===== src/rtl/day_7_row_parser_pkg.sv =====
// day_7_pkg: grid size defaults, ASCII constants and parser states shared with the path-counting stage
package day_7_pkg;
  localparam int DEF_WIDTH  = 141;
  localparam int DEF_HEIGHT = 141;
  localparam logic [7:0] CH_DOT = 8'h2E;
  localparam logic [7:0] CH_HAT = 8'h5E;
  localparam logic [7:0] CH_S   = 8'h53;
  localparam logic [7:0] CH_LF  = 8'h0A;
  localparam logic [7:0] CH_CR  = 8'h0D;
  typedef enum logic [2:0] {IDLE, SCAN, EMIT, DONE, ERR} state_t;
endpackage


===== src/rtl/day_7_row_parser_if.sv =====
// day_7_row_parser_if: byte-in / row-out handshake bundle
// Ports: in_valid/in_ready/in_data carry the ASCII stream, row_valid/row_ready/row_data/row_index carry
// one splitter bitmap per grid row. slave = parser side, master = producer/consumer side.
interface day_7_row_parser_if #(parameter int WIDTH = 141);
  logic             in_valid;
  logic             in_ready;
  logic [7:0]       in_data;
  logic             row_valid;
  logic             row_ready;
  logic [WIDTH-1:0] row_data;
  logic [7:0]       row_index;
  modport slave (input in_valid, in_data, row_ready, output in_ready, row_valid, row_data, row_index);
  modport master (output in_valid, in_data, row_ready, input in_ready, row_valid, row_data, row_index);
endinterface


===== src/rtl/day_7_row_parser.sv =====
// day_7_row_parser: turns the day-7 ASCII grid into one splitter bitmap per row and locates 'S'
// Ports: clk, rst (sync, active-low), start (begins a parse from IDLE), bus (day_7_row_parser_if.slave),
// start_col/start_found ('S' column in row 0), finished (all rows emitted), error (sticky fault).
// Optional: define DAY7_ROW_CHECK_EN to trap malformed input in ERR; otherwise faults are tolerated.
module day_7_row_parser
  import day_7_pkg::*;
#(
  parameter int WIDTH  = DEF_WIDTH,
  parameter int HEIGHT = DEF_HEIGHT
) (
  input  logic                clk,
  input  logic                rst,
  input  logic                start,
  day_7_row_parser_if.slave   bus,
  output logic [7:0]          start_col,
  output logic                start_found,
  output logic                finished,
  output logic                error
);
  localparam int CW = $clog2(WIDTH + 2);
  state_t           r_state, w_next;
  logic [CW-1:0]    r_col;
  logic [WIDTH-1:0] r_buf, w_mask;
  logic [7:0]       r_row_index, r_start_col;
  logic             r_start_found;
  logic             w_acc, w_lf, w_cr, w_hat, w_s, w_in_row, w_row_hs, w_fault;
  assign w_acc    = bus.in_valid && r_state == SCAN;
  assign w_lf     = bus.in_data == CH_LF;
  assign w_cr     = bus.in_data == CH_CR;
  assign w_hat    = bus.in_data == CH_HAT;
  assign w_s      = bus.in_data == CH_S;
  assign w_in_row = r_col < CW'(WIDTH);
  // column c maps to bit WIDTH-1-c; columns past the row get an all-zero mask and are dropped
  assign w_mask   = {1'b1, {(WIDTH-1){1'b0}}} >> r_col;
  assign w_row_hs = r_state == EMIT && bus.row_ready;
`ifdef DAY7_ROW_CHECK_EN
  assign w_fault = !(w_lf || w_cr || w_hat || w_s || bus.in_data == CH_DOT) ||
                   (w_lf && r_col != '0 && r_col != CW'(WIDTH)) ||
                   (w_s && (r_row_index != 8'd0 || r_start_found));
  assign error   = r_state == ERR;
`else
  assign w_fault = 1'b0;
  assign error   = 1'b0;
`endif
  always_ff @(posedge clk) begin
    if (!rst) r_state <= IDLE;
    else      r_state <= w_next;
  end
  always_comb begin
    w_next = r_state;
    case (r_state)
      IDLE:    w_next = start ? SCAN : IDLE;
      SCAN:    w_next = (w_acc && w_fault) ? ERR : (w_acc && w_lf && r_col != '0) ? EMIT : SCAN;
      EMIT:    w_next = !bus.row_ready ? EMIT : (r_row_index == 8'(HEIGHT - 1)) ? DONE : SCAN;
      default: w_next = r_state;
    endcase
  end
  // CR is a no-op; LF only rewinds the column (an empty line leaves everything as is)
  always_ff @(posedge clk) begin
    if (!rst) begin
      r_col         <= '0;
      r_buf         <= '0;
      r_row_index   <= '0;
      r_start_col   <= '0;
      r_start_found <= 1'b0;
    end else if (w_row_hs) begin
      r_row_index <= r_row_index + 8'd1;
      r_buf       <= '0;
    end else if (w_acc && !w_fault && !w_cr) begin
      r_col <= w_lf ? '0 : (r_col == CW'(WIDTH + 1)) ? r_col : r_col + CW'(1);
      r_buf <= w_lf ? r_buf : w_hat ? (r_buf | w_mask) : (r_buf & ~w_mask);
      if (w_s && w_in_row && r_row_index == 8'd0 && !r_start_found) begin
        r_start_col   <= 8'(r_col);
        r_start_found <= 1'b1;
      end
    end
  end
  assign bus.in_ready  = r_state == SCAN;
  assign bus.row_valid = r_state == EMIT;
  assign bus.row_data  = r_buf;
  assign bus.row_index = r_row_index;
  assign start_col     = r_start_col;
  assign start_found   = r_start_found;
  assign finished      = r_state == DONE;
endmodule

===== src/flat_wrapper.sv =====
// flat-port wrapper written by rule: the top's interface ports become plain ports
module day_7_row_parser_flat import day_7_pkg::*;
#(
  parameter int WIDTH  = DEF_WIDTH,
  parameter int HEIGHT = DEF_HEIGHT
)
  (clk, rst, start, start_col, start_found, finished, error, bus_in_valid, bus_in_data, bus_row_ready, bus_in_ready, bus_row_valid, bus_row_data, bus_row_index);
  day_7_row_parser_if #(.WIDTH(WIDTH)) bus_i ();
  input  logic clk;
  input  logic rst;
  input  logic start;
  output logic [7:0] start_col;
  output logic start_found;
  output logic finished;
  output logic error;
  input wire logic [$bits(bus_i.in_valid)-1:0] bus_in_valid;
  input wire logic [$bits(bus_i.in_data)-1:0] bus_in_data;
  input wire logic [$bits(bus_i.row_ready)-1:0] bus_row_ready;
  output wire logic [$bits(bus_i.in_ready)-1:0] bus_in_ready;
  output wire logic [$bits(bus_i.row_valid)-1:0] bus_row_valid;
  output wire logic [$bits(bus_i.row_data)-1:0] bus_row_data;
  output wire logic [$bits(bus_i.row_index)-1:0] bus_row_index;
  assign bus_i.in_valid = bus_in_valid;
  assign bus_i.in_data = bus_in_data;
  assign bus_i.row_ready = bus_row_ready;
  assign bus_in_ready = bus_i.in_ready;
  assign bus_row_valid = bus_i.row_valid;
  assign bus_row_data = bus_i.row_data;
  assign bus_row_index = bus_i.row_index;
  day_7_row_parser #(.WIDTH(WIDTH), .HEIGHT(HEIGHT)) u_core (.clk(clk), .rst(rst), .start(start), .bus(bus_i), .start_col(start_col), .start_found(start_found), .finished(finished), .error(error));
endmodule

===== config.mk =====
export PLATFORM = ihp-sg13g2
export DESIGN_NAME = day_7_row_parser_flat
export DESIGN_NICKNAME = d
export VERILOG_FILES = /design/src/rtl/day_7_row_parser_pkg.sv /design/src/rtl/day_7_row_parser_if.sv /design/src/rtl/day_7_row_parser.sv /design/src/flat_wrapper.sv
export SDC_FILE = /design/constraint.sdc
export NUM_CORES = 1
export LEC_CHECK = 0
export BUFFER_PORTS_ARGS = -buffer_cell sg13g2_buf_2
export CAP_MARGIN = 25
export CORE_MARGIN = 30
export CORE_UTILIZATION = 45
export CTS_CLUSTER_SIZE = 8
export DETAILED_ROUTE_END_ITERATION = 8
export PLACE_DENSITY = 0.66
export SYNTH_ARGS = -nofsm -noshare
export SYNTH_HDL_FRONTEND = slang
export SYNTH_SLANG_ARGS = --single-unit

===== constraint.sdc =====
create_clock -name clk -period 1.5 [get_ports clk]
set_clock_uncertainty 0.15 [all_clocks]
set_input_delay 0.075 -clock clk [delete_from_list [all_inputs] [get_ports clk]]
set_output_delay 0.075 -clock clk [all_outputs]
set_load 0.05 [all_outputs]

After elaboration in Yosys (flattened, before gate mapping):

Cells that the tools add are included.

* output and inout bits: 162
* register bits: 169

* reduce and logical (&&, ||, !) cells: 18
* add/sub/neg operators: 2
* shift operators: 1
* bitwise gates (word level): 6
* equality and inequality tests: 10
* order comparisons: 1
* muxes and demuxes: 8

Operators with widths (number)
* 141-bit bitwise AND: 1
* 141-bit 2-to-1 mux: 1
* 141-bit inverter: 1
* 141-bit OR: 1
* 141-bit by 8-bit >> shifter with 141-bit output, first input constant: 1
* 8-bit by 1-bit adder with 8-bit output, second input constant: 2
* 8-bit by 4-bit == test with 1-bit output, second input constant: 2
* 8-bit by 7-bit == test with 1-bit output, second input constant: 2
* 8-bit == test, second input constant: 2
* 8-bit 2-to-1 mux: 2
* 3-bit case mux with 3 select lines: 1
* 1-bit logical AND: 8
* 8-bit logical NOT: 1
* 8-bit less-than comparator, second input constant: 1
* 8-bit nonzero test: 1
* 3-bit by 2-bit == test with 1-bit output, second input constant: 2
* 3-bit AND reduction: 2
* 2-bit 2-to-1 mux: 2
* 3-bit by 1-bit == test with 1-bit output, second input constant: 1
* 3-bit logical NOT: 1
* 3-bit 2-to-1 mux: 1
* 1-bit inverter: 3
* 3-bit nonzero test: 1
* 1-bit logical NOT: 2
* 4 further kinds: 4

Depth between registers and ports, before layout:

Gate-level depths: netlist (run 1).

* depth after elaboration: 6
* gate-level depth with buffers: 10

Worst setup path before layout (run 1):

No wires, ideal clock.

* kind: register -> register
* start: register u_core.r_row_index[0] (netlist: u_core.bus.row_index[0])
* end: register u_core.r_row_index[7] (netlist: u_core.bus.row_index[7])
* setup slack: 130 ps
* buffers on the path: 1
* data arrival time: 1097 ps
* cell stages (with the launch flop): 7
* library setup time: 122 ps
* cells stage by stage: dfrbpq_1 -> buf_1 -> nand3_1 -> nor4_1 -> nand3_1 -> xor2_1 -> nor2_1

* longest elaborated chain between the ends: 1

RTL lines
* start: declaration: RTL line day_7_row_parser.sv:24 `logic [7:0] r_row_index, r_start_col;`
* start signal: assignment: RTL line day_7_row_parser.sv:67 `r_row_index <= r_row_index + 8'd1;`
* 8-bit by 1-bit adder with 8-bit output: RTL line day_7_row_parser.sv:67

No other way between the ends.
A chain may end at the register's enable or synchronous reset.

Final worst setup path (run 1):

* start: input port bus_in_data[7]
* end: register u_core.r_buf[64] (netlist: u_core.bus.row_data[64])

* longest elaborated chain between the ends: 4
* elaborated cells between the ends (all ways): 8
* those cells by class: eq/ne (3); mux (1); bitwise (1); reduce/logical (3)

RTL lines
* start: declaration: RTL line flat_wrapper.sv:17 `input wire logic [$bits(bus_i.in_data)-1:0] bus_in_data;`
* 8-bit by 4-bit == test with 1-bit output: RTL line day_7_row_parser.sv:29 `assign w_cr = bus.in_data == CH_CR;`
* 1-bit logical NOT: RTL line day_7_row_parser.sv:69 `end else if (w_acc && !w_fault && !w_cr) begin`
* 1-bit logical AND: RTL line day_7_row_parser.sv:69
* 2-bit AND reduction (no source line)
* end signal: assignment: RTL line day_7_row_parser.sv:71 `r_buf <= w_lf ? r_buf : w_hat ? (r_buf | w_mask) : (r_buf & ~w_mask);`
* end: declaration: RTL line day_7_row_parser.sv:23 `logic [WIDTH-1:0] r_buf, w_mask;`

Several ways; a longest one is shown, not always the timed one.

==> results.txt, run 1 <==
* Result of the run: finished, violations left
* Port Buffer Count: 173
- The final layout contains routed wiring with a total length of 40460 um.
- The worst pin sits at a relative slew slack of 0.9026.
- Post-layout utilization of the core: 0.6109
- # DRC: 0
- By area the synthesized netlist is led by sg13g2_dfrbpq_1, sg13g2_mux2_1, sg13g2_and2_1, sg13g2_nand2_1, sg13g2_a21oi_1.
- GRT Overall Usage: 0.08501
* TritonCTS clock tree: done
- The number of failing hold endpoints at the final stage came to 0.
- The largest total area in the synthesized netlist belongs to sg13g2_dfrbpq_1.
* Count of nets left with antenna violations after detail routing: 0
- Max-fanout violation count: 1
- 0 antenna diodes ended up in the layout.
- Summing over every cut layer, the via total after detailed routing is 7991.
* Violated checks: fanout limit
* Netlist area before placement: 0.01623 mm2
- For the pin with the worst max-slew slack, the measured transition is 0.2441 ns.
- The first global-routing pass estimated 60240 um of wire.
- The number of antenna violations at the first check in global routing came to 0.
- Before antenna repair, the detailed router went through 4 iterations.
* TritonCTS sink count: 168
* Minimum clock period: 1.441 ns
- Clock buffer count from CTS: 49
- The max-slew violation total from the final report is 0.
* Most used standard cell by instance count after synthesis: sg13g2_dfrbpq_1
* Overall die width: 249.9 um
* Routed wire per std cell: 27.73 um
- Total die area: 0.06245 mm2
* Dpl cell area: 0.01995 mm2
- Number of register bits inferred by synthesis: 168
- Summed over all layers, the global routing overflow is 0.
- Initial DRC Count: 414
* Worst Path Arrival: 1.54 ns
- Summed over all nets, the half-perimeter wirelength after detailed placement is 31330 um.
- Area share of the largest cell type after synthesis: 0.5072
- The number of global-route vias before repair was 8254.
* Layout filler cell count: 1898
- Clock H-tree levels: 5
- Std-Cell Core Area: 0.03583 mm2
- The analysis attributes to cell leakage a power of 1007 nW.
* Chip Height: 249.9 um
* Detailed-route vias per instance: 5.477
- At the end of the flow, the number of nets in the layout was 1466.
- Number of ports placed on the die boundary: 175
* Count of inserted tapcells: 0
- The min-delay analysis places its worst path in the category in -> reg.
- Routability-driven placement finished with a final weighted congestion of 0.5339.
- Cell chosen for the clock root: sg13g2_buf_8
- Total Negative Setup Slacks: 0 ns
- STA classifies the critical path startpoint as a primary input.
- Maximum number of pins on one net before global-route repair: 17
* Worst vdd rail ir drop: 9.358 mV
- Mean area per synthesized cell: 17.04 um2
- CP required: 1.60 ns
* Gate count of the mapped netlist: 952
- Number of core rows: 50
- Area growth from synthesis to layout: 34.92%
- Max-cap violations in this run came to 0.
* Initial cell density of the core: 0.4528
* Prevailing post-synth register cell: sg13g2_dfrbpq_1
- Based on the critical path, the design can be clocked at up to 694.1 MHz.
- Share of the clock period used by the worst path after layout: 0.9604
* Area of all placed cells without fillers: 0.02189 mm2
- Finish-stage setup viols: 0
* Classification of the worst setup path: in -> reg
- Register area share after synthesis: 0.5072
- Of the cells placed in the final design, the portion with a size suffix greater than 1 is 0.2269.
* Most used standard cells in the synthesized netlist: sg13g2_dfrbpq_1, sg13g2_and2_1, sg13g2_nand2_1, sg13g2_mux2_1, sg13g2_a21oi_1
- The later pin in the worst-skew pair is clocked with a latency of 0.37 ns.
- After clock tree synthesis, the clock-pin slew on the worst setup and hold paths is 0.03 ns.
- Number of distinct library cells after synthesis: 32
- For this run, the number of Yosys warnings is 1.
- Maximum buffer depth of the clock tree: 3
* Total power density per cell area: 503.7 mW/mm2
- The worst setup path is captured at a flop.
- Largest driver fanout on the critical path: 8
[per-stage QoR]
step	setup slack, ns	instances	hold WS [ns]	total power, mW
global placement	0.01220	1376	0.1366	6.367
finish	0.05934	1459	0.02321	11.03
global route	-0.01238	1459	0.01626	11.32
floorplan	0.1305	1119	0.03996	6.283
detailed placement	-0.07590	1379	0.1429	6.370
CTS	0.01321	1448	-0.06349	11.07
[path summary, 6_finish.rpt]
kind	startpoint	endpoint	slack [ns]	cells after the start
max reg2reg	u_core.r_col[4]$_SDFFE_PN0P_	u_core.bus.row_data[132]$_SDFFE_PP0P_	0.07	6
min	bus_in_valid	u_core.bus.row_data[125]$_SDFFE_PP0P_	0.02	7
max	bus_in_data[7]	u_core.bus.row_data[64]$_SDFFE_PP0P_	0.06	10
min reg2reg	u_core.bus.row_data[79]$_SDFFE_PP0P_	u_core.bus.row_data[79]$_SDFFE_PP0P_	0.15	2
[cell families (layout without fill, tap and decap cells)]
group | Yosys count | in the layout | synth area share
AOI/OAI and AO/OA | 125 | 125 | 0.07302
muxes | 101 | 101 | 0.1129
other | 2 | 169 | 0.0008946
xor gates and xnor gates | 8 | 8 | 0.007156
buffers and inverters | 110 | 450 | 0.05703
and+or+nand+nor | 438 | 438 | 0.2418
DFF | 168 | 168 | 0.5072
[placed cells by master, fill, tap and decap left out, types with 20 or more instances in the layout]
cell type,synthesis,final
sg13g2_buf_8,0,54
sg13g2_and2_1,115,114
sg13g2_a21oi_1,62,59
sg13g2_nand2_1,108,107
sg13g2_inv_1,12,20
sg13g2_o21ai_1,51,51
sg13g2_tiehi,1,168
sg13g2_nor2_1,39,35
sg13g2_nand4_1,51,51
sg13g2_dfrbpq_1,168,167
sg13g2_buf_1,52,125
sg13g2_buf_2,34,211
sg13g2_nand3_1,56,56
sg13g2_mux2_1,101,101
[sequential cells by signal, summed over array words and instances (netlist names)]
name                  flops
u_core.bus.row_index      8
u_core.start_found        1
u_core.bus.row_data     141
u_core.r_state            2
u_core.start_col          8
u_core.r_col              8
[critical path, stage by stage]
cell,delay (ns)
sg13g2_dlygate4sd3_1,0.36
sg13g2_buf_2,0.08
sg13g2_nor2_2,0.08
sg13g2_and3_2,0.20
sg13g2_nand2_1,0.10
sg13g2_buf_8,0.12
sg13g2_buf_4,0.09
sg13g2_buf_1,0.14
sg13g2_nand3_1,0.11
sg13g2_mux2_1,0.18
[area by class of cell]
cell class | count | area, um2 | area share
clock buffers | 49 | 1504 | 0.06871
clock inverters | 8 | 43.55 | 0.001989
inverters | 12 | 65.32 | 0.002984
multi-input cells | 672 | 7134 | 0.3259
flip-flops and latches | 168 | 8232 | 0.3760
tie cells | 169 | 1227 | 0.05603
repair buffers | 381 | 3687 | 0.1684
[layer usage]
metal | wire length, um | share of wire | global-route usage
Metal3 | 18580 | 0.46 | 0.1397
Metal2 | 21190 | 0.52 | 0.2071
Metal4 | 693 | 0.017 | 0
Metal5 | 0 | 0 | 0
[report_power, final]
| part | internal, mW | switching, mW |
|---|---|---|
| Combinational | 0.0923 | 0.187 |
| Sequential | 6.07 | 0.00326 |
| Clock | 3.18 | 1.49 |
| Total | 9.34 | 1.68 |
[what timing repair did]
item                                    4_1_cts  5_1_grt
hold buffers                                 11        1
resized for setup                             0       24
setup buffers                                 1       10
endpoints found under the setup margin        1       81
pin swaps                                     1        7
hold endpoints to repair                     12        2
No activity file was read; power rests on OpenSTA's default activity.
==> run 2, diff against run 1 <==
--- a/config.mk
+++ b/config.mk
@@ -11,6 +11,7 @@
 export CORE_UTILIZATION = 45
 export CTS_CLUSTER_SIZE = 8
 export DETAILED_ROUTE_END_ITERATION = 8
+export HOLD_SLACK_MARGIN = 0.08
 export PLACE_DENSITY = 0.66
 export SYNTH_ARGS = -nofsm -noshare
 export SYNTH_HDL_FRONTEND = slang
==> run 2 against run 1 <==
Compared with the run above:
- the flow finishes with violations (hold timing, fanout limit)
- die area did not move
- critical path depth fell by 2
- worst hold slack got worse by 0.076 ns
- final cell count fell by 0.14%
- routed wire length barely moved
- clock-buffer cell count did not move
- first-iteration DRC count fell by 1.2%
- largest cell class unchanged
- largest power group unchanged
==> results.txt, run 2 (synthesized netlist as in run 1, its figures left out) <==
- Final WS setup: 0.05359 ns (-0.005744 ns)
- Number of ports placed on the die boundary: 175 (unchanged)
* Final worst hold slack: -0.05273 ns (-0.07594 ns)
* Share of the clock period used by the worst path after layout: 0.9643 (+0.003829)
* Post-CTS clock slew at the launch and capture registers of the worst setup and hold paths: 0.03 ns (about the same)
- RSZ-0062 raised after global routing: true
* Wire length after detailed routing: 40420 um (about the same)
- The total clock buffers created by CTS was 49 (unchanged).
- Violated checks: hold timing, fanout limit
- Worst slew margin relative to its limit: 0.8821 (-0.02058)
- The upper clock frequency limit was 691.4 MHz (-0.40%).
- The worst path required time came to 1.60 ns (about the same).
* Number of inserted diodes: 0 (unchanged)
* Total power density per cell area: 504.1 mW/mm2 (about the same)
- The count of endpoints failing setup in the final report is 0 (unchanged).
* Maximum number of pins on one net before global-route repair: 17 (unchanged)
- The worst setup slack after placement is -0.07590 ns (unchanged).
- The total number of H-tree levels came to 5 (unchanged).
- Total die area: 0.06245 mm2 (unchanged)
- The mean routed wirelength per cell is 27.74 um (about the same).
- Transition at the pin with the smallest max-transition slack: 0.2957 ns (+0.05160 ns)
- GRT Overall Usage: 0.08510 (+0.00009240)
* Pre-antenna DRT Iters: 4 (unchanged)
- TritonCTS sink count: 168 (unchanged)
* Depth of the worst register-to-register path: 8 (+2)
* Critical path capture point type: flop
- Std-Cell Core Area: 0.03583 mm2 (unchanged)
* Count of inserted tapcells: 0 (unchanged)
- Maximum buffer depth of the clock tree: 3 (unchanged)
* Number of max-slew violations in the final report: 0 (unchanged)
- The final critical-path required period came to 1.446 ns (+0.005744 ns).
* Detailed-route vias per instance: 5.512 (+0.64%)
* # DRC: 0 (unchanged)
- Chip Height: 249.9 um (unchanged)
* Port Buffer Count: 173 (unchanged)
- Commonest cells after routing, fill and taps aside: sg13g2_buf_2, sg13g2_tiehi, sg13g2_dfrbpq_1, sg13g2_buf_1, sg13g2_and2_1
- The half-perimeter wire length after detailed placement is 31330 um (unchanged).
* Share of post-route cells with drive strength above 1: 0.2251 (-0.001748)
- The worst vdd rail ir drop was 9.358 mV (about the same).
- The floorplan die width was 249.9 um (unchanged).
- The library cell used most frequently in the layout, excluding fill and tap cells, is sg13g2_buf_2.
* Initial DRC Count: 409 (-1.2%)
- The standard-cell row count was 50 (unchanged).
* Later-pin clock latency in the skew report: 0.37 ns (about the same)
* Worst Path Arrival: 1.55 ns (about the same)
* TritonCTS clock tree: done
- The flow ran to the end, but the final reports show violations.
* Critical path launch point type: flop
- Cell chosen for the clock root: sg13g2_buf_8
- The min-delay analysis places its worst path in the category in -> reg.
* Number of nets in the layout: 1464 (-0.14%)
* Count of max-cap constraint violations: 0 (unchanged)
- The number of hold buffers added after cts was 12 (+1).
* Total number of vias: 8031 (+0.50%)
- The leakage power summed over all cells came to 1010 nW (+0.29%).
- Initial cell density of the core: 0.4528 (unchanged)
- Count of cells along the worst hold path: 6 (-1)
* Number of flip-flops in the largest register: 141 (unchanged)
- The total overflow reported by the global router was 0 (unchanged).
- Antenna violations before repair: 0 (unchanged)
- Via count of the first global-routing pass: 8258 (+0.048%)
* Area growth from synthesis to layout: 34.72%
- The routability-driven placement congestion ratio came to 0.5339 (unchanged).
- Final number of hold-violating endpoints: 2 (+2)
- Max-fanout violation count: 1 (unchanged)
* Classification of the worst setup path: reg -> reg
- The remaining number of nets flagged by the antenna check after routing was 0 (unchanged).
- The top fanout value on the critical path came to 8 (unchanged).
- The first-pass GRT wire length is 60320 um (+0.13%).
run 2: what timing repair did:
action                                  CTS  global route
endpoints found under the hold margin    45             4
pin swaps                                 1             9
endpoints found under the setup margin    1            89
gates resized for setup                   0            23
setup buffers                             1             9
run 2: layout make-up:
cell class,instances,area [um2]
fill,1896,13970
multi-input combinational,672,7120
clock inverter,8,43.55
timing repair buffer,379,3669
tie,169,1227
clock buffer,49,1504
sequential,168,8232
inverter,12,65.32
run 2: worst paths after layout:
path	from	to	slack [ns]
worst min register to register	u_core.bus.row_data[79]$_SDFFE_PP0P_	u_core.bus.row_data[79]$_SDFFE_PP0P_	0.15
worst max-delay path	u_core.r_state[0]$_SDFFE_PN0P_	u_core.start_col[2]$_SDFFE_PN0P_	0.05
worst min-delay path	bus_in_data[7]	u_core.start_found$_SDFFE_PN0P_	-0.05
worst max register to register	u_core.r_state[0]$_SDFFE_PN0P_	u_core.start_col[2]$_SDFFE_PN0P_	0.05
run 2: metal layers:
metal,up-vias,GRT usage,wire length (um)
Metal3,123,0.1396,18570
Metal4,2,0,745
Metal2,3678,0.2077,21090
Metal1,4228,-,-
Metal5,-,0,15
run 2: power breakdown:
| group | internal (mW) | switching (mW) |
|---|---|---|
| logic | 0.0901 | 0.186 |
| registers | 6.07 | 0.00328 |
| clock network | 3.18 | 1.49 |
| total | 9.34 | 1.68 |
run 2: critical path, stage by stage (launching register included):
cell             delay [ns]
sg13g2_dfrbpq_1        0.19
sg13g2_nand3b_1        0.11
sg13g2_buf_1           0.09
sg13g2_buf_1           0.13
sg13g2_nand4_1         0.13
sg13g2_nor4_1          0.16
sg13g2_nand2_1         0.13
sg13g2_buf_8           0.12
sg13g2_mux2_1          0.14
run 2: stage by stage:
step                instances    util  power [mW]  cell area, um2  setup TNS [ns]
floorplan                1119       -       6.283           17440               0
global placement         1376  0.5561       6.367           19930               0
detailed placement       1379  0.5567       6.370           19950         -0.1056
CTS                      1449  0.6056       11.07           21700               0
global route             1457  0.6100       11.31           21860         -0.3557
finish                   1457  0.6100       11.02           21860               0
==> run 3, diff against run 2 <==
--- a/config.mk
+++ b/config.mk
@@ -5,6 +5,7 @@
 export SDC_FILE = /design/constraint.sdc
 export NUM_CORES = 1
 export LEC_CHECK = 0
+export ABC_AREA = 1
 export BUFFER_PORTS_ARGS = -buffer_cell sg13g2_buf_2
 export CAP_MARGIN = 25
 export CORE_MARGIN = 30
@@ -12,7 +13,7 @@
 export CTS_CLUSTER_SIZE = 8
 export DETAILED_ROUTE_END_ITERATION = 8
 export HOLD_SLACK_MARGIN = 0.08
-export PLACE_DENSITY = 0.66
+export PLACE_DENSITY = 0.65
 export SYNTH_ARGS = -nofsm -noshare
 export SYNTH_HDL_FRONTEND = slang
 export SYNTH_SLANG_ARGS = --single-unit
==> run 3 against run 2 <==
Compared with the run above:
- routed wire length rose by 14%
- total power rose by 1.4%
- via count rose by 19%
- setup slack got worse by 0.0016 ns
- combinational power rose by 38%
- worst hold slack improved by 0.19 ns
- clock power rose by 0.9%
- final cell count rose by 23%
- first-iteration DRC count rose by 45%
- the flow finishes with violations (fanout limit)
- global-route usage rose by 0.62 points
- flip-flop and latch count did not move
==> results.txt, run 3 <==
- Overall die width: 257.0 um (+2.8%)
* Final number of hold-violating endpoints: 0 (-2)
* Total number of vias: 9587 (+19%)
- The count of boundary I/O pins came to 175 (unchanged).
* Number of core rows: 52 (+4.0%)
* First-pass GRT wire length: 68590 um (+14%)
* Post-layout utilization of the core: 0.6024 (-0.007665)
* Antenna violations before repair: 0 (unchanged)
* Number of nets in the layout: 1798 (+23%)
- The max-fanout violation count is 1 (unchanged).
- Hold Path Sink: u_core.bus.row_data[28]$_SDFFE_PP0P_
* Number of distinct library cells after synthesis: 28 (-13%)
- The worst slew margin relative to its limit is 0.8734 (-0.008660).
- Among all cell types in the netlist, the one instantiated most often is sg13g2_nand2_1.
- The number of cells on the worst hold path was 2 (-4).
- Slack of the worst reg-to-reg path: 0.06 ns (about the same)
- Metal2 capacity usage during global routing: 0.2175 (+0.009808)
- Gate count of the mapped netlist: 1244 (+31%)
- Register area share after synthesis: 0.4715 (-0.03574)
* Total die area: 0.06603 mm2 (+5.7%)
- Share of post-route cells with drive strength above 1: 0.2205 (-0.004573)
* Cell chosen for the clock root: sg13g2_buf_8
- The half-perimeter wire length after detailed placement was 37140 um (+19%).
- TritonCTS built the clock tree.
* Worst r2r src: u_core.r_state[0]$_SDFFE_PN0P_
- The synthesized design spends more area on one cell type than any other, namely sg13g2_dfrbpq_1.
- Dominant cells by area after synthesis: sg13g2_dfrbpq_1, sg13g2_nand2_1, sg13g2_nor2_1, sg13g2_nand3_1, sg13g2_a21oi_1
* Violated checks: fanout limit
* Via count of the first global-routing pass: 9728 (+18%)
- Prevailing post-synth register cell: sg13g2_dfrbpq_1
- Pre-antenna DRT Iters: 4 (unchanged)
- Critical path capture point type: flop
- The share of the cycle needed by the critical path after routing was 0.9653 (+0.001062).
* Count of yosys warnings during synthesis: 1 (unchanged)
* Worst hold path class: reg -> reg
- The total clock sinks was 168 (unchanged).
- # DRC: 0 (unchanged)
* Count of nets left with antenna violations after detail routing: 0 (unchanged)
- Finish-stage setup viols: 0 (unchanged)
- Fmax: 690.6 MHz (-0.11%)
- Number of flip-flops in the largest register: 141 (unchanged)
* Critical path launch point type: primary input
- The run finished, with violations left.
- Hold Startpoint: u_core.bus.row_data[28]$_SDFFE_PP0P_
- Port Buffer Count: 173 (unchanged)
- The later-pin clock latency in the skew report is 0.38 ns (about the same).
- Commonest cells after routing, fill and taps aside: sg13g2_nand2_1, sg13g2_buf_2, sg13g2_nor2_1, sg13g2_tiehi, sg13g2_dfrbpq_1
- RSZ-0062 raised after global routing: true
* Maximum number of pins on one net before global-route repair: 17 (unchanged)
- Post-CTS clock slew at the launch and capture registers of the worst setup and hold paths: 0.03 ns (about the same)
* GRT Max-Usage Layer: Metal2
- Number of inserted diodes: 0 (unchanged)
* CP required: 1.59 ns (about the same)
- The total clock buffers created by CTS was 49 (unchanged).
- After synthesis, the most frequently instantiated cells are sg13g2_nand2_1, sg13g2_nor2_1, sg13g2_dfrbpq_1, sg13g2_nand3_1, sg13g2_a21oi_1.
* Minimum clock period: 1.448 ns (+0.001593 ns)
- The combined area of all synthesized cells came to 0.01746 mm2 (+7.6%).
- The total overflow reported by the global router came to 0 (unchanged).
* Classification of the worst setup path: in -> reg
* Overall power: 11.18 mW (+1.4%)
- Clock H-tree levels: 5 (unchanged)
* Number of max-slew violations in the final report: 0 (unchanged)
- Wire length after detailed routing: 46230 um (+14%)
* Chip Height: 257.0 um (+2.8%)
- Metal4 global-route usage: 0.001114 (+0.001114)
- GRT Overall Usage: 0.09133 (+0.006229)
* Depth of the worst register-to-register path: 11 (+3)
* Largest driver fanout on the critical path: 8 (unchanged)
- The top cell type's share of synthesized area came to 0.4715 (-0.03574).
- The initial standard-cell utilization of the core was 0.4524 (about the same).
- The worst register-to-register path ends at u_core.bus.row_data[91]$_SDFFE_PP0P_.
* Global placer's final weighted congestion: 0.5256 (-1.6%)
- GR Metal3 Demand/Resource: 0.1531 (+0.01353)
* Worst vdd rail ir drop: 7.739 mV (-17%)
- The number of well taps is 0 (unchanged).
- Most common cell after layout, fill and taps aside: sg13g2_nand2_1
- The final standard cell count with taps included and fillers excluded is 1791 (+23%).
- Transition at the pin with the smallest max-transition slack: 0.3175 ns (+0.02171 ns)
- Number of register bits inferred by synthesis: 168 (unchanged)
- The standard cell core area came to 0.03859 mm2 (+7.7%).
- The number of violations of the max-capacitance limit was 0 (unchanged).
* Total leakage power: 1081 nW (+7.1%)
- Initial DRC Count: 592 (+45%)
* Mean area per synthesized cell: 14.03 um2 (-18%)
- The cell area power density was 480.9 mW/mm2 (-4.6%).
- Maximum buffer depth of the clock tree: 3 (unchanged)
- Area growth from synthesis to layout: 33.16%
* Worst Path Arrival: 1.54 ns (about the same)
* Routed wire per std cell: 25.81 um (-7.0%)
- The number of placed instances with taps included came to 1697 (+23%).
- Detailed-route vias per instance: 5.353 (-2.9%)
[run 3: cell types whose count changed in the layout (fill, tap and decap cells not counted), sizes merged, moves of 6 or more]
cell	delta
o21ai	-48
nor3	+15
nand4	-45
dlygate4sd3	+6
mux2	-101
buf	+35
a21oi	+71
nand2	+210
and2	-114
nor2	+184
inv	+28
nand2b	+31
nand3	+97
[run 3: cell families (layout without fill, tap and decap cells)]
group                  count (synthesis)  after routing  share of synthesized area
DFF                                  168            168                     0.4715
AOI/OAI and AO/OA                    137            137                    0.07452
and+or+nand+nor                      801            801                     0.3657
other                                  2            169                  0.0008315
buffers and inverters                136            516                    0.08752
[run 3: area by class of cell]
| type | instances | area [um2] |
|---|---|---|
| clock buffers | 49 | 1504 |
| clock inverters | 8 | 43.55 |
| fillers | 2159 | 15340 |
| inverters | 40 | 243.1 |
| multi-input cells | 938 | 7796 |
| flip-flops and latches | 168 | 8239 |
| tie cells | 169 | 1227 |
| repair buffers | 419 | 4191 |
[run 3: worst max path at each step]
| stage | cells past startpoint | start | to |
|---|---|---|---|
| 4_1_cts | 12 | u_core.r_state[0]$_SDFFE_PN0P_ | u_core.bus.row_data[43]$_SDFFE_PP0P_ |
| 3_5_place_dp | 11 | u_core.r_state[0]$_SDFFE_PN0P_ | u_core.bus.row_data[61]$_SDFFE_PP0P_ |
| 3_3_place_gp | 6 | u_core.r_col[6]$_SDFFE_PN0P_ | u_core.bus.row_data[114]$_SDFFE_PP0P_ |
| 5_1_grt | 12 | u_core.r_state[0]$_SDFFE_PN0P_ | u_core.bus.row_data[43]$_SDFFE_PP0P_ |
| 6_report | 10 | rst | u_core.bus.row_data[85]$_SDFFE_PP0P_ |
| 2_1_floorplan | 10 | u_core.r_state[1]$_SDFFE_PN0P_ | u_core.bus.row_data[82]$_SDFFE_PP0P_ |
[run 3: per-layer routing]
metal / vias up / part of all wire / wire length, um
Metal1: 5058 / - / -
Metal2: 4327 / 0.51 / 23710
Metal3: 198 / 0.45 / 21020
Metal4: 4 / 0.032 / 1465
Metal5: - / 0.00067 / 31
[run 3: worst max-delay path, stage by stage]
cell	delay [ns]
sg13g2_dlygate4sd3_1	0.35
sg13g2_dlygate4sd3_1	0.37
sg13g2_buf_2	0.10
sg13g2_inv_1	0.05
sg13g2_nor2_2	0.08
sg13g2_buf_8	0.10
sg13g2_inv_4	0.06
sg13g2_buf_2	0.12
sg13g2_buf_2	0.14
sg13g2_a21oi_1	0.09
[run 3: metrics by stage]
step / hold slack, ns / TNS (ns) / area, um2 / worst slack [ns]
6_report: 0.1364 / 0 / 23240 / 0.05200
5_1_grt: 0.1503 / -0.01249 / 23240 / -0.003993
4_1_cts: 0.1384 / 0 / 22780 / 0.003527
3_5_place_dp: 0.1228 / -0.1361 / 20910 / -0.04321
3_3_place_gp: 0.1182 / 0 / 20890 / 0.02828
2_1_floorplan: 0.09038 / 0 / 18670 / 0.06613
[run 3: power breakdown]
group	internal, mW	switching [mW]
logic	0.151	0.232
clock network	3.18	1.53
registers	6.07	0.00479
total	9.41	1.77
[run 3: repair_timing]
| item | in CTS | in global routing |
|---|---|---|
| cloned | 0 | 0 |
| setup buffers | 5 | 15 |
| hold endpoints to repair | 60 | 0 |
| hold buffers | 17 | 0 |
| endpoints found under the setup margin | 19 | 137 |
| resized for setup | 3 | 70 |
| pin swaps | 3 | 21 |
